===== config.mk =====
export PLATFORM = asap7
export DESIGN_NAME = mem_access_unit
export DESIGN_NICKNAME = d
export VERILOG_FILES = /design/src/rtl/mem_access_unit_pkg.sv /design/src/rtl/mem_access_unit_load_align.sv /design/src/rtl/mem_access_unit.sv
export SDC_FILE = /design/constraint.sdc
export NUM_CORES = 1
export LEC_CHECK = 0
export ABC_AREA = 1
export BUFFER_PORTS_ARGS = -buffer_cell BUFx2_ASAP7_75t_R
export CORE_MARGIN = 1
export CORE_UTILIZATION = 43
export CORNER = TC
export CTS_CLUSTER_DIAMETER = 20
export DETAILED_ROUTE_END_ITERATION = 12
export PLACE_DENSITY = 0.7
export SYNTH_ARGS = -nofsm -noshare
export SYNTH_HDL_FRONTEND = slang
export SYNTH_SLANG_ARGS = --single-unit
export TNS_END_PERCENT = 1

===== constraint.sdc =====
# times in ps, capacitances in fF
create_clock -name clk -period 370 [get_ports clk]
set_input_delay 37 -clock clk [delete_from_list [all_inputs] [get_ports clk]]
set_output_delay 37 -clock clk [all_outputs]
set_load 1 [all_outputs]

===== src/rtl/mem_access_unit_pkg.sv =====
// mem_access_unit_pkg: shared funct3 encodings, FSM states, access sizes and lane helpers
package mem_access_unit_pkg;
  typedef enum logic {IDLE, BUSY} state_t;
  typedef enum logic [1:0] {SZ_B, SZ_H, SZ_W} size_t;
  localparam logic [2:0] F3_B  = 3'b000;
  localparam logic [2:0] F3_H  = 3'b001;
  localparam logic [2:0] F3_W  = 3'b010;
  localparam logic [2:0] F3_BU = 3'b100;
  localparam logic [2:0] F3_HU = 3'b101;
  function automatic size_t acc_size(input logic [2:0] f3, input logic ld);
    return (f3 == F3_B || (ld && f3 == F3_BU)) ? SZ_B :
           (f3 == F3_H || (ld && f3 == F3_HU)) ? SZ_H : SZ_W;
  endfunction
  function automatic logic [1:0] lane_off(input size_t sz, input logic [1:0] a);
    return sz == SZ_B ? a : sz == SZ_H ? {a[1], 1'b0} : 2'b00;
  endfunction
endpackage


===== src/rtl/mem_access_unit_load_align.sv =====
// mem_access_unit_load_align: selects the loaded byte/half lane of rdata at off and sign/zero-extends it (sz, sgn in; data out)
module mem_access_unit_load_align
  import mem_access_unit_pkg::*;
(
  input  logic [31:0] rdata,
  input  logic [1:0]  off,
  input  size_t       sz,
  input  logic        sgn,
  output logic [31:0] data
);
  logic [7:0]  b;
  logic [15:0] h;
  assign b = rdata[{off, 3'b000} +: 8];
  assign h = rdata[{off[1], 4'b0000} +: 16];
  assign data = sz == SZ_B ? {{24{sgn & b[7]}}, b} :
                sz == SZ_H ? {{16{sgn & h[15]}}, h} : rdata;
endmodule


===== src/rtl/mem_access_unit.sv =====
// mem_access_unit: EX/MEM data-memory access unit (EX/MEM *_in controls, dmem_* bus, MEM/WB *_out, stall_out, bus_err_out/misalign_out pulses); MEM_MISALIGN_TRAP_EN traps misaligned half/word accesses
module mem_access_unit
  import mem_access_unit_pkg::*;
#(
  parameter int ACK_TIMEOUT = 15
) (
  input  logic        clk,
  input  logic        rst,
  input  logic        valid_in,
  input  logic        mem_read_in,
  input  logic        mem_write_in,
  input  logic        mem_to_reg_in,
  input  logic        reg_write_en_in,
  input  logic [2:0]  funct3_in,
  input  logic [4:0]  rd_reg_addr_in,
  input  logic [31:0] ALU_result_in,
  input  logic [31:0] store_data_in,
  output logic        dmem_req,
  output logic        dmem_we,
  output logic [31:0] dmem_addr,
  output logic [31:0] dmem_wdata,
  output logic [3:0]  dmem_be,
  input  logic        dmem_ack,
  input  logic [31:0] dmem_rdata,
  output logic        valid_out,
  output logic        mem_to_reg_out,
  output logic        reg_write_en_out,
  output logic [4:0]  rd_reg_addr_out,
  output logic [31:0] data_memory_out,
  output logic [31:0] ALU_result_out,
  output logic        stall_out,
  output logic        bus_err_out,
  output logic        misalign_out
);
  state_t      state;
  logic [7:0]  cnt;
  logic [31:0] r_alu, r_wdata;
  logic [3:0]  r_be;
  logic [4:0]  r_rd;
  size_t       r_sz, sz, c_sz;
  logic        r_we, r_sgn, r_mtr, r_rwe;
  logic        mem_op, mis, busy, tmo, issue, done, stall, v_out;
  logic [1:0]  off_in;
  logic [3:0]  be_in;
  logic [31:0] wdata_in, c_alu, ld_data;
  assign mem_op   = valid_in & (mem_read_in | mem_write_in);
  assign sz       = acc_size(funct3_in, mem_read_in);
  assign off_in   = lane_off(sz, ALU_result_in[1:0]);
  assign be_in    = mem_read_in ? 4'hF : sz == SZ_B ? 4'b0001 << off_in : sz == SZ_H ? 4'b0011 << off_in : 4'hF;
  assign wdata_in = sz == SZ_B ? {4{store_data_in[7:0]}} : sz == SZ_H ? {2{store_data_in[15:0]}} : store_data_in;
`ifdef MEM_MISALIGN_TRAP_EN
  assign mis = mem_op & ((sz == SZ_H & ALU_result_in[0]) | (sz == SZ_W & |ALU_result_in[1:0]));
`else
  assign mis = 1'b0;
`endif
  assign busy  = state == BUSY;
  assign tmo   = busy && cnt == 8'(ACK_TIMEOUT);
  // the timeout cycle withdraws the request, so a late ack there is ignored
  assign issue = busy ? !tmo : mem_op & !mis;
  assign done  = issue & dmem_ack;
  assign stall = issue & !dmem_ack;
  assign v_out = (busy | valid_in) & !stall;
  assign c_alu = busy ? r_alu : ALU_result_in;
  assign c_sz  = busy ? r_sz : sz;
  mem_access_unit_load_align u_align (
    .rdata (dmem_rdata),
    .off   (lane_off(c_sz, c_alu[1:0])),
    .sz    (c_sz),
    .sgn   (busy ? r_sgn : !funct3_in[2]),
    .data  (ld_data)
  );
  always_comb begin
    dmem_req         = 1'b0;
    dmem_we          = 1'b0;
    dmem_addr        = '0;
    dmem_wdata       = '0;
    dmem_be          = '0;
    valid_out        = 1'b0;
    mem_to_reg_out   = 1'b0;
    reg_write_en_out = 1'b0;
    rd_reg_addr_out  = '0;
    data_memory_out  = '0;
    ALU_result_out   = '0;
    stall_out        = 1'b0;
    bus_err_out      = 1'b0;
    misalign_out     = 1'b0;
    if (!rst) begin
      dmem_req         = issue;
      dmem_we          = issue & (busy ? r_we : !mem_read_in);
      dmem_addr        = issue ? {c_alu[31:2], 2'b00} : '0;
      dmem_wdata       = issue ? (busy ? r_wdata : wdata_in) : '0;
      dmem_be          = issue ? (busy ? r_be : be_in) : '0;
      valid_out        = v_out;
      mem_to_reg_out   = busy ? r_mtr : mem_to_reg_in;
      reg_write_en_out = v_out & !tmo & !mis & (busy ? r_rwe : reg_write_en_in);
      rd_reg_addr_out  = busy ? r_rd : rd_reg_addr_in;
      data_memory_out  = done & (busy ? !r_we : mem_read_in) ? ld_data : '0;
      ALU_result_out   = c_alu;
      stall_out        = stall;
      bus_err_out      = tmo;
      misalign_out     = mis;
    end
  end
  always_ff @(posedge clk) begin
    if (rst) begin
      state   <= IDLE;
      cnt     <= '0;
      r_alu   <= '0;
      r_wdata <= '0;
      r_be    <= '0;
      r_rd    <= '0;
      r_sz    <= SZ_B;
      r_we    <= 1'b0;
      r_sgn   <= 1'b0;
      r_mtr   <= 1'b0;
      r_rwe   <= 1'b0;
    end else if (!busy) begin
      if (stall) begin
        state   <= BUSY;
        cnt     <= 8'd1;
        r_alu   <= ALU_result_in;
        r_wdata <= wdata_in;
        r_be    <= be_in;
        r_rd    <= rd_reg_addr_in;
        r_sz    <= sz;
        r_we    <= !mem_read_in;
        r_sgn   <= !funct3_in[2];
        r_mtr   <= mem_to_reg_in;
        r_rwe   <= reg_write_en_in;
      end
    end else if (stall) begin
      cnt <= cnt + 8'd1;
    end else begin
      state <= IDLE;
      cnt   <= '0;
    end
  end
endmodule


==> results.md, run 1 <==
Run status:
- The run finished, with violations left.
- The final reports fail on negative setup slack.

Finish:
- The number of nets at the end of the flow is 1239.
- The number of antenna diodes in the final layout is 0.
- The share of cells above drive strength 1 is 38.6%.
- The area growth from synthesis to final layout is 23.6%.
- Excluding fillers, the count of instances in the completed layout stands at 1243.
- Cells fill roughly 54% of the core in the end.

Synth:
- The synthesized design contains 88 register bits.
- The distinct cell type count after synthesis is 30.
- For this run, the number of Yosys warnings is 1.
- The synthesized netlist occupies a cell area of slightly above 100 um2.
- A synthesized cell averages around 0.11 um2.
- The count of mapped cells out of synthesis is 890.
- The sequential share of the synthesized area is 25.5%.

Place:
- The number of cells in the design after placement is 1212.
- The congestion estimate from routability-driven global placement came to 0.546.
- The minimum setup slack after placement is roughly 8.5 ps.
- Port buffering added 253 buffers.
- Summed over all nets, the half-perimeter wirelength after detailed placement is 2010 um.

Global routing:
- The first global-routing pass estimated 4010 um of wire.
- Entering global routing, the biggest net connects 66 pins.
- For this run, the total global-route usage over all layers was measured as about a tenth.
- Summed over all layers, the global routing overflow is 0.
- The number of global-route vias before repair is between 7000 and 8000.

Setup path:
- For flop-to-flop paths, the worst setup slack is 8 ps.
- The most critical setup path has its startpoint at busy.
- The largest fanout of any net on the critical path is 15.
- The number of cells on the worst reg-to-reg path is 9.
- The data arrival time of the critical path is 370 ps.
- The worst path required time is 333 ps.
- The most critical setup path has its endpoint at data_memory_out[0].
- The worst setup path is captured at an output pin.
- The startpoint type of the worst setup path is a register.
- In this run the critical register-to-register path is captured at r_wdata[21].
- The worst register-to-register path begins at busy.
- The category of the critical setup timing path is register to output pin.

Timing:
- The final critical delay including setup and external delays is between 400 and 500 ps.
- The count of endpoints failing hold in the final timing report is 0.
- On the final layout, the worst clock skew is 4.79 ps.
- The share of the clock period used by the worst path after layout is 110%.
- The count of pins over their slew limit was 0.
- The final number of setup-violating endpoints is between 70 and 80.
- Summed over all failing endpoints, the final setup total negative slack is -1683 ps.
- In the post-route analysis, the smallest setup slack over all paths is -37.4 ps.
- The transition time of the tightest slew-check pin is around 170 ps.
- Headroom to the max-slew limit came out at 48.0%.
- The maximum operating frequency is 2.45 GHz.
- Setup repair after global routing could not meet its margin everywhere.

Floorplanning:
- The total area inside the core boundary comes to 230 um2.
- The number of cell rows is 56.
- The starting density of the core is 43.7%.
- The die footprint is around 300 um2.
- In this run the vertical extent of the chip is 17.3 um.
- 257 I/O pins were placed.
- The width of the die is 17.3 um.

Clock network:
- The number of H-tree levels is 3.
- The later pin in the worst-skew pair is clocked with a latency of 65 ps.
- The root buffer cell chosen for the clock tree is BUFx4_ASAP7_75t_R.
- The clock tree buffer depth is 2.
- TritonCTS built the clock tree.
- For this design, the sink count on the clock tree is 88.
- Counting the buffers created by CTS gives 9.
- The post-CTS clock slew at the launch and capture registers of the worst setup and hold paths is about 27 ps.

Power:
- Per report_power, the clock group accounts for 20.9% of the total.
- Across the VDD grid, the largest voltage drop is 1.97 mV.
- The share of total power consumed by net switching is 35.8%.
- The sequential group share of total power is a little over two fifths.
- The combinational group share of total power is 36.0%.
- Summed over all nets, the switching power comes to 0.277 mW.
- For this design the static power due to leakage is about 110 nW.
- The internal portion of the total power is 0.497 mW.
- For this design the ratio of total power to cell area is 6220 nW/um2.

Detailed routing:
- The remaining number of nets flagged by the antenna check after routing is 0.
- The via count of the routed design is about 8700.
- The total detailed-routing wirelength is 2600 um.
- The final routed wire length divided by cell count is 2.09 um.
- After detailed routing, the number of remaining DRC violations is 0.
- The count of routing violations after the opening detailed-route iteration is 121.
- The length of the first detailed-routing pass in iterations is 3.
- The via count normalized by instance count is roughly 7.0.

Min path:
- The worst hold path belongs to the class primary input to register.
- The worst hold path passes through 3 cells.

Flow run:
- Max-cap violations in this run came to 0.
==> worst min path at each step <==
| stage | endpoint | start | slack (ps) |
|---|---|---|---|
| after floorplan | r_wdata[0] | store_data_in[0] | 47 |
| after global placement | r_wdata[27] | r_wdata[27] | 55 |
| after detailed placement | r_wdata[24] | r_wdata[24] | 55 |
| after CTS | r_alu[0] | ALU_result_in[0] | 4 |
| after global routing | r_alu[0] | ALU_result_in[0] | 4 |
| final | r_alu[0] | ALU_result_in[0] | 6 |
==> Yosys cell counts, drive strengths merged <==
| master | number | area [um2] |
|---|---|---|
| AND2 | 44 | 3.85 |
| AND3 | 68 | 5.95 |
| AND4 | 2 | 0.204 |
| AO21 | 67 | 5.86 |
| AO22 | 2 | 0.262 |
| AOI21 | 131 | 15.3 |
| AOI211 | 3 | 0.525 |
| AOI22 | 37 | 5.39 |
| BUF | 77 | 6.14 |
| DFFHQN | 88 | 25.7 |
| INV | 90 | 3.99 |
| NAND2 | 59 | 5.22 |
| NAND3 | 3 | 0.481 |
| NOR2 | 100 | 8.81 |
| NOR3 | 2 | 0.321 |
| OA21 | 43 | 4.39 |
| OA211 | 1 | 0.117 |
| OAI21 | 50 | 5.83 |
| OR2 | 1 | 0.0875 |
| OR3 | 15 | 1.31 |
| TIELO | 1 | 0.0437 |
| XOR2 | 6 | 0.962 |
==> area by class of cell <==
cell class                 instances  area [um2]
timing repair buffer             301        24.5
fill                            1289         106
clock buffer                      11        1.15
inverter                          90        4.27
tap                              112        3.27
tie                                3       0.131
multi-input combinational        634        65.1
clock inverter                     4       0.350
sequential                        88        25.7
==> cells by family after synthesis <==
logic type | share of synthesized area, %
other | 0.0434
AO/OA/AOI/OAI | 37.4
XOR/XNOR | 0.956
buffers and inverters | 10.1
AND/OR/NAND/NOR | 26.0
flip-flops | 25.5
==> power groups by stage <==
stage	sequential, mW	combinational, mW	clock (mW)
floorplan	0.344	0.203	0
global placement	0.345	0.269	0
detailed placement	0.345	0.271	0
CTS	0.334	0.277	0.164
global route	0.335	0.293	0.173
finish	0.333	0.279	0.162
==> cell usage in the layout (no fill, tap or decap), drive strengths merged, types with 2 or more instances in the layout <==
cell    Yosys  routed
AOI22      37      37
BUF        77     312
OAI21      50      50
AOI211      3       3
AO21       67      67
DFFHQN     88      88
INV        90      94
AND4        2       2
TIELO       1       3
OR3        15      15
NOR2      100     100
AOI21     131     131
NAND3       3       3
OA21       43      43
XOR2        6       6
AND2       44      44
NOR3        2       2
AO22        2       2
NAND2      59      59
AND3       68      68
==> metrics by stage <==
step           hold WS (ps)  area, um2  power, mW
2_1_floorplan          46.5        101      0.547
3_3_place_gp           54.7        120      0.614
3_5_place_dp           55.1        120      0.616
4_1_cts                4.02        124      0.775
5_1_grt                3.87        124      0.801
6_report               6.07        124      0.774
==> sequential cells by signal (all words and copies together), names as in the netlist <==
signal and count:
busy 1, r_alu 32, r_we 1, r_mtr 1
r_sz 2, r_rd 5, r_rwe 1, r_be 4
r_sgn 1, cnt 8, r_wdata 32
==> repair_timing <==
item | 4_1_cts | 5_1_grt
cloned | 0 | 1
hold buffers | 10 | 0
endpoints found under the setup margin | 105 | 120
endpoints found under the hold margin | 10 | 0
resized for setup | 46 | 23
pin swaps | 9 | 12
setup buffers | 3 | 2
==> worst max-delay path: stages (launching register included) <==
cell and delay [ps]:
DFFHQNx2_ASAP7_75t_R 74, INVx5_ASAP7_75t_R 24, NAND2x2_ASAP7_75t_R 18, NOR3x1_ASAP7_75t_R 16, AOI21x1_ASAP7_75t_R 18, AND3x1_ASAP7_75t_R 33, NAND2x1_ASAP7_75t_R 28, BUFx10_ASAP7_75t_R 40
AOI21x1_ASAP7_75t_R 18, BUFx2_ASAP7_75t_R 23
==> layer usage <==
metal | routed length [um] | part of all wire [%] | GRT usage (%)
M2 | 978 | 38 | 24.0
M3 | 1200 | 46 | 19.1
M4 | 244 | 9.4 | 2.57
M5 | 178 | 6.8 | 4.58
M6 | 0 | 0 | 0
M7 | 0 | 0 | 0
Note: power is estimated with default switching activity, not from simulation.
==> run 2: changes to the inputs <==
--- a/config.mk
+++ b/config.mk
@@ -6,13 +6,12 @@
 export NUM_CORES = 1
 export LEC_CHECK = 0
 export ABC_AREA = 1
-export BUFFER_PORTS_ARGS = -buffer_cell BUFx2_ASAP7_75t_R
 export CORE_MARGIN = 1
 export CORE_UTILIZATION = 43
 export CORNER = TC
 export CTS_CLUSTER_DIAMETER = 20
 export DETAILED_ROUTE_END_ITERATION = 12
-export PLACE_DENSITY = 0.7
+export DONT_BUFFER_PORTS = 1
 export SYNTH_ARGS = -nofsm -noshare
 export SYNTH_HDL_FRONTEND = slang
 export SYNTH_SLANG_ARGS = --single-unit
==> constraint.sdc (replaced) <==
# times in ps, capacitances in fF
create_clock -name clk -period 435 [get_ports clk]
set_input_delay 43.5 -clock clk [delete_from_list [all_inputs] [get_ports clk]]
set_output_delay 43.5 -clock clk [all_outputs]
set_load 1 [all_outputs]
==> run 2 against run 1 <==
Net effect:
- the flow still finishes with violations (negative setup slack)
- design area decreased by 14%
- die area did not move
- via count decreased by 12%
- global-route usage decreased by 0.63 points
- utilization down 7.6 points
- clock power is 3% higher
- sequential power decreased by 15%
- count of clock-buffer cells in the layout rose by 1
- total power down 17%
- largest power group unchanged
==> results.md, run 2 (synthesis gave the netlist of run 1 again) <==
Place:
- The placer's final routability congestion estimate is 0.541 (-1.0%).
- The quantity of I/O buffers inserted on ports came to 0 (-100%).
- The detailed-placement wirelength estimate is 1830 um (-9.2%).
- The cell area after placement came to 101 um2 (-16%).

Setup path:
- The cell type of the slowest stage on the worst timing path is DFFHQNx2_ASAP7_75t_R.
- The data arrival time of the critical path is 396 ps (+26 ps).
- The largest fanout of any net on the critical path is 75 (+60).
- The largest stage delay on the critical path is 71 ps (-3 ps).
- The worst register-to-register path begins at busy.
- The signal on the critical path passes through BUFx6f, INVx5, BUFx10, OA21x2, INVx1, AOI21x1, AND3x1.
- The critical register-to-register path endpoint is r_alu[1].
- STA classifies the critical path endpoint as an output pin.
- The critical path in this run is classified as register to output pin.
- The worst path required time is 392 ps (+58 ps).
- The worst setup path is launched from a register.
- The setup slack of the worst register-to-register path came to 48 ps (+40 ps).
- The number of cells traversed by the worst register-to-register path was 12 (+3).

Clock network:
- The insertion delay of the later-clocked pin in the worst-skew pair was 65 ps (about the same).
- The post-CTS clock slew at the launch and capture registers of the worst setup and hold paths is 30 ps (+3 ps).
- The clock tree buffer depth was 2 (unchanged).
- The number of H-tree levels came to 3 (unchanged).
- The master cell of the clock root buffer is BUFx4_ASAP7_75t_R.
- The clock buffer count from CTS came to 9 (unchanged).
- The clock tree from TritonCTS is built.
- The total number of clock tree sinks is 88 (unchanged).

Global routing:
- The maximum number of pins on one net before global-route repair came to 80 (+21%).
- The total global routing overflow was 0 (unchanged).
- The overall global routing resource usage is 9.60% (-0.63 points).
- The number of global-route vias before repair was 6880 (-14%).
- The global-route wire length before repair is 3710 um (-7.6%).

Detailed routing:
- The length of the first detailed-routing pass in iterations is 4 (+1).
- The top routing layer in use is M5.
- The number of remaining DRC errors is 0 (unchanged).
- The final routed wire length divided by cell count was 2.42 um (+15%).
- The wire length on M3 came to 1070 um (-11%).
- The total detailed-routing wirelength was 2460 um (-5.6%).
- The M4 layer wire length in the routed design is 269 um (+10%).
- The via count normalized by instance count is 7.52 (+7.9%).
- The wire length on M2 is 943 um (-3.6%).
- The remaining number of nets flagged by the antenna check after routing came to 0 (unchanged).
- The count of routing violations after the opening detailed-route iteration is 162 (+34%).
- The via count of the routed design is 7643 (-12%).

Finish:
- Leaving out fill and tap cells, the most frequent cell in the layout is AOI21x1_ASAP7_75t_R.
- The area growth from synthesis to final layout is 6.14%.
- The largest registers in the layout are r_alu: 32 flops, r_wdata: 32 flops, cnt: 8 flops.
- The share of cells above drive strength 1 is 21.5% (-17 points).
- The count of antenna diodes in the layout is 0 (unchanged).
- The post-layout instance area came to 107 um2 (-14%).
- The post-layout utilization of the core is 46.4% (-7.6 points).
- The number of nets at the end of the flow came to 1011 (-18%).
- In the layout the commonest cells are AOI21x1_ASAP7_75t_R (131), NOR2x1_ASAP7_75t_R (99), DFFHQNx1_ASAP7_75t_R (87).

Timing:
- Setup repair after global routing could not meet its margin everywhere.
- The transition time of the tightest slew-check pin is 189 ps (+22.2 ps).
- The final hold slack was 2.75 ps (-3.33 ps).
- The worst slew margin relative to its limit is 41.1% (-6.9 points).
- The count of endpoints failing hold in the final timing report came to 0 (unchanged).
- The final critical-path setup slack is -4.77 ps (+32.6 ps).
- The count of pins over their slew limit is 0 (unchanged).
- The final number of setup-violating endpoints is 7 (-91%).
- For this run, the top clock speed supported by timing is 2.27 GHz.
- The share of the clock period used by the worst path after layout is 101%.
- The final critical delay including setup and external delays is 440 ps.
- The setup clock skew after layout is 4.71 ps (-0.0793 ps).

Run status:
- The final reports fail on negative setup slack.
- The flow ran to the end, but the final reports show violations.

Min path:
- The worst hold path terminates at r_wdata[22].
- The cell count of the worst hold path came to 3 (unchanged).
- The worst hold path begins at store_data_in[22].
- The tightest min-delay check is of the primary input to register type.

Floorplanning:
- The standard cell core area is 230 um2 (unchanged).
- The number of cell rows was 56 (unchanged).
- The starting density of the core is 43.7% (unchanged).
- The width of the die came to 17.3 um (unchanged).
- The die footprint is 299 um2 (unchanged).
- The height of the die is 17.3 um (unchanged).
- The boundary pin count came to 257 (unchanged).

Flow run:
- The number of max-cap violations is 0 (unchanged).

Power:
- The total power per unit cell area is 6040 nW/um2 (-3.0%).
- The peak supply drop was 1.80 mV (-8.4%).
- The static leakage was 84.8 nW (-22%).
==> run 2: changes by cell type in the layout (fill, tap and decap cells not counted), sizes merged <==
cell | previous run | this run
BUF | 312 | 85
CKINVDC | 0 | 1
INV | 94 | 93
==> run 2: critical path, delay by kind of cell (launching register included) <==
kind / cells / cell delay (ps)
flip-flops: 1 / 71
AND/OR/NAND/NOR: 1 / 32
AO/OA/AOI/OAI: 2 / 67
buffers and inverters: 4 / 113
==> run 2: per-layer routing <==
layer  up-vias  GRT usage (%)
M6           0              0
M7           -              0
M2        4001           21.8
M1        2989              -
M3         476           17.1
M4         177           4.26
M5           0           4.23
==> run 2: worst max-delay path by stage <==
| stage | from | endpoint | slack [ps] | depth (start not counted) |
|---|---|---|---|---|
| floorplan | busy | data_memory_out[11] | 80 | 10 |
| global placement | busy | r_wdata[16] | 47 | 10 |
| detailed placement | busy | r_wdata[20] | 42 | 10 |
| CTS | busy | dmem_wdata[24] | 3 | 8 |
| global route | busy | valid_out | -7 | 10 |
| finish | busy | dmem_addr[28] | -5 | 7 |
==> run 2: area by class of cell <==
type / count / area (um2)
Clock inverter: 4 / 0.583
Fill cell: 1272 / 123
Multi-Input combinational cell: 634 / 65.0
Sequential cell: 88 / 25.7
Timing Repair Buffer: 73 / 6.53
Clock buffer: 12 / 1.63
Tie cell: 3 / 0.131
Inverter: 90 / 4.08
Tap cell: 112 / 3.27
==> run 2: what timing repair did <==
action,4_1_cts,5_1_grt
setup buffers,3,1
endpoints found under the setup margin,71,43
endpoints found under the hold margin,35,6
cloned,0,0
hold buffers,38,6
pin swaps,0,2
resized for setup,1,13
==> run 2: report_power, final <==
| part | switching, mW | internal, mW | total, mW |
|---|---|---|---|
| clock | 0.0901 | 0.0773 | 0.167 |
| combinational | 0.117 | 0.0772 | 0.195 |
| sequential | 0.0169 | 0.267 | 0.283 |
| total | 0.224 | 0.421 | 0.645 |
==> run 2: metrics by stage <==
| step | cells | TNS (ps) | worst slack [ps] | power, mW |
|---|---|---|---|---|
| after floorplan | 892 | 0 | 80.4 | 0.465 |
| after global placement | 952 | 0 | 47.4 | 0.478 |
| after detailed placement | 952 | 0 | 41.6 | 0.479 |
| after CTS | 1009 | 0 | 3.48 | 0.648 |
| after global routing | 1016 | -12.8 | -7.02 | 0.667 |
| final | 1016 | -18.9 | -4.77 | 0.645 |
==> run 3: changes to the inputs <==
--- a/config.mk
+++ b/config.mk
@@ -9,9 +9,11 @@
 export CORE_MARGIN = 1
 export CORE_UTILIZATION = 43
 export CORNER = TC
+export CTS_BUF_LIST = BUFx16f_ASAP7_75t_R
 export CTS_CLUSTER_DIAMETER = 20
 export DETAILED_ROUTE_END_ITERATION = 12
 export DONT_BUFFER_PORTS = 1
+export REMOVE_ABC_BUFFERS = 1
 export SYNTH_ARGS = -nofsm -noshare
 export SYNTH_HDL_FRONTEND = slang
 export SYNTH_SLANG_ARGS = --single-unit
==> run 3 against run 2 <==
Net effect:
- the flow now finishes without violations
- design area down 1.2%
- clock skew shrank 0.52 ps
- clock power rose by 59%
- sequential share of layout area up 0.30 points
- critical endpoint is now data_memory_out[22]
- sequential power increased by 2%
- worst hold slack improved by 0.90 ps
- highest routed layer unchanged
==> results.md, run 3 (synthesis gave the netlist of run 1 again) <==
Run status:
- The flow ran to the end, and the final reports show no timing, DRC or antenna violations.

Floorplanning:
- The standard cell core area came to 230 um2 (unchanged).
- The width of the die is 17.3 um (unchanged).
- The starting density of the core is 43.7% (unchanged).
- The die footprint is 299 um2 (unchanged).
- The height of the die is 17.3 um (unchanged).
- The boundary pin count was 257 (unchanged).
- The number of cell rows was 56 (unchanged).

Power:
- The total power per unit cell area is 7020 nW/um2 (+16%).
- The static leakage is 84.3 nW (-0.68%).
- The peak supply drop was 2.88 mV (+60%).
- The total power consumption of the routed design came to 0.741 mW (+15%).

Global routing:
- The overall global routing resource usage is 9.84% (+0.24 points).
- The layer with the highest usage after global routing is M2.
- The total global routing overflow is 0 (unchanged).
- The M4 usage is 3.98% (-0.27 points).
- The number of global-route vias before repair is 6931 (+0.74%).
- The M3 demand-to-capacity share in global routing is 17.6% (+0.50 points).
- The global-route wire length before repair is 3770 um (+1.8%).
- The maximum number of pins on one net before global-route repair is 69 (-14%).
- The M2 usage in global routing is 22.1% (+0.28 points).

Timing:
- The transition time of the tightest slew-check pin is 166 ps (-22.6 ps).
- The share of the clock period used by the worst path after layout is 96.1% (-5.0 points).
- The count of endpoints failing hold in the final timing report is 0 (unchanged).
- Setup repair after global routing left no endpoint under its margin.
- The worst slew margin relative to its limit is 48.1% (+7.1 points).
- The setup TNS came to 0 ps (+18.9 ps).
- The final critical delay including setup and external delays was 418 ps (-21.9 ps).
- The final number of setup-violating endpoints came to 0 (-7).
- The count of pins over their slew limit is 0 (unchanged).
- The final critical-path setup slack came to 17.1 ps (+21.9 ps).
- The maximum operating frequency was 2.39 GHz (+5.2%).
- The setup clock skew after layout is 4.20 ps (-0.516 ps).

Setup path:
- The worst path required time is 392 ps (about the same).
- Tracing the worst setup path back leads to its startpoint at busy.
- The worst register-to-register path begins at busy.
- The critical path capture point type is an output pin.
- The signal on the critical path passes through BUFx6f, NOR2x1, AOI21x1, AOI21x1, NAND2x2, NOR2x2, OAI21x1, BUFx3, AOI21x1.
- The worst setup path endpoint is data_memory_out[22].
- The category of the critical setup timing path is register to output pin.
- The largest fanout of any net on the critical path is 24 (-68%).
- The setup slack of the worst register-to-register path was 38 ps (-10 ps).
- The data arrival time of the critical path is 374 ps (-22 ps).
- The endpoint identified for the worst register-to-register timing path is r_wdata[9].
- In this design, the critical path's most frequently occurring cell is AOI21x1_ASAP7_75t_R.
- The cell type of the slowest stage on the worst timing path is DFFHQNx3_ASAP7_75t_R.
- The largest stage delay on the critical path was 80 ps (+9 ps).
- The worst setup path is launched from a register.
- The number of cells traversed by the worst register-to-register path is 6 (-6).

Detailed routing:
- The total detailed-routing wirelength is 2490 um (+1.5%).
- The remaining number of nets flagged by the antenna check after routing is 0 (unchanged).
- The number of remaining DRC errors came to 0 (unchanged).
- The length of the first detailed-routing pass in iterations is 4 (unchanged).
- The via count normalized by instance count is 7.66 (+1.9%).
- The count of routing violations after the opening detailed-route iteration is 156 (-3.7%).
- The via count of the routed design is 7541 (-1.3%).
- The final routed wire length divided by cell count is 2.53 um (+4.8%).

Clock network:
- The number of H-tree levels is 3 (unchanged).
- The clock tree buffer depth is 2 (unchanged).
- The total number of clock tree sinks is 88 (unchanged).
- The post-CTS clock slew at the launch and capture registers of the worst setup and hold paths is 11 ps (-19 ps).
- The clock buffer count from CTS is 9 (unchanged).
- The insertion delay of the later-clocked pin in the worst-skew pair came to 48 ps (-17 ps).
- The master cell of the clock root buffer is BUFx16f_ASAP7_75t_R.
- TritonCTS built the clock tree.

Finish:
- The final standard cell count with taps included and fillers excluded is 984 (-3.1%).
- The share of cells above drive strength 1 came to 18.5% (-3.0 points).
- The final-layout fill cell count is 1239 (-2.6%).
- Leaving out fill and tap cells, the most frequent cell in the layout is AOI21x1_ASAP7_75t_R.
- The post-layout instance area is 106 um2 (-1.2%).
- Leaving out fill and tap cells, the most frequent cells in the layout are AOI21x1_ASAP7_75t_R (131), NOR2x1_ASAP7_75t_R (98), DFFHQNx1_ASAP7_75t_R (87).
- The area growth from synthesis to final layout is 4.88%.
- The count of antenna diodes in the layout is 0 (unchanged).
- The number of nets at the end of the flow was 979 (-3.2%).
- In the final layout, the registers with the most flip-flops are r_alu: 32 flops, r_wdata: 32 flops, cnt: 8 flops.

Flow run:
- The number of max-cap violations is 0 (unchanged).

Place:
- The number of cells in the design after placement was 956 (+0.42%).
- The quantity of I/O buffers inserted on ports came to 0 (unchanged).
- The detailed-placement wirelength estimate is 1860 um (+2.1%).
- The cell area after placement is 101 um2 (+0.42%).
- The placer's final routability congestion estimate is 0.561 (+3.7%).
- The minimum setup slack after placement is 25.9 ps (-15.7 ps).

Min path:
- The class of the tightest hold or removal check is primary input to register.
[run 3: changes by cell type in the layout (fill, tap and decap cells not counted), moves of 2 or more]
cell	change
BUFx4_ASAP7_75t_R	-9
INVx2_ASAP7_75t_R	+3
BUFx16f_ASAP7_75t_R	+10
BUFx10_ASAP7_75t_R	-4
BUFx4f_ASAP7_75t_R	-2
BUFx3_ASAP7_75t_R	+5
BUFx2_ASAP7_75t_R	-36
BUFx6f_ASAP7_75t_R	+5
[run 3: critical path, delay by kind of cell (launching register included)]
family | cells | cell delay, ps
AOI/OAI and AO/OA | 4 | 98
buffers and inverters | 2 | 83
DFF | 1 | 80
and+or+nand+nor | 3 | 54
[run 3: routing by layer]
| layer | vias to the layer above | wire length, um | share of wire, % |
|---|---|---|---|
| M3 | 478 | 1070 | 43 |
| M2 | 3963 | 948 | 38 |
| M7 | - | 0 | 0 |
| M5 | 0 | 211 | 8.5 |
| M6 | 0 | 0 | 0 |
| M4 | 175 | 264 | 11 |
| M1 | 2925 | - | - |
[run 3: timing repair]
action                                 CTS  global route
gates resized for setup                  0             2
endpoints found under the hold margin   16             0
hold buffers                             9             0
setup endpoints to repair               32            15
setup buffers                            3             0
[run 3: worst min path at each step]
stage                                 from         end  slack (ps)  cells past startpoint
after global placement                 rst  r_wdata[3]          42                      1
final                     store_data_in[0]  r_wdata[0]           4                      2
after CTS                 store_data_in[0]  r_wdata[0]           1                      2
after detailed placement               rst  r_wdata[3]          43                      1
after global routing      ALU_result_in[1]    r_alu[1]           2                      2
after floorplan                        rst    r_alu[0]          38                      1
[run 3: layout make-up]
| cell class | count | area [um2] | share of cell area [%] |
|---|---|---|---|
| clock buffers | 10 | 3.21 | 3.04 |
| repair buffers | 41 | 3.92 | 3.71 |
| well taps | 112 | 3.27 | 3.09 |
| tie cells | 3 | 0.131 | 0.124 |
| multi-input cells | 634 | 64.9 | 61.5 |
| inverters | 90 | 4.07 | 3.85 |
| flip-flops and latches | 88 | 25.7 | 24.3 |
| clock inverters | 6 | 0.408 | 0.387 |
[run 3: report_power, final]
part / leakage, nW / total [mW] / switching (mW) / internal [mW]
Clock: 5.53 / 0.265 / 0.103 / 0.162
Sequential: 19.9 / 0.288 / 0.0170 / 0.271
Combinational: 58.9 / 0.188 / 0.116 / 0.0726
[run 3: stage by stage]
| step | util [%] | hold slack, ps |
|---|---|---|
| 2_1_floorplan | - | 38.2 |
| 3_3_place_gp | 43.9 | 42.5 |
| 3_5_place_dp | 43.9 | 42.8 |
| 4_1_cts | 45.8 | 1.11 |
| 5_1_grt | 45.9 | 2.08 |
| 6_report | 45.9 | 3.65 |
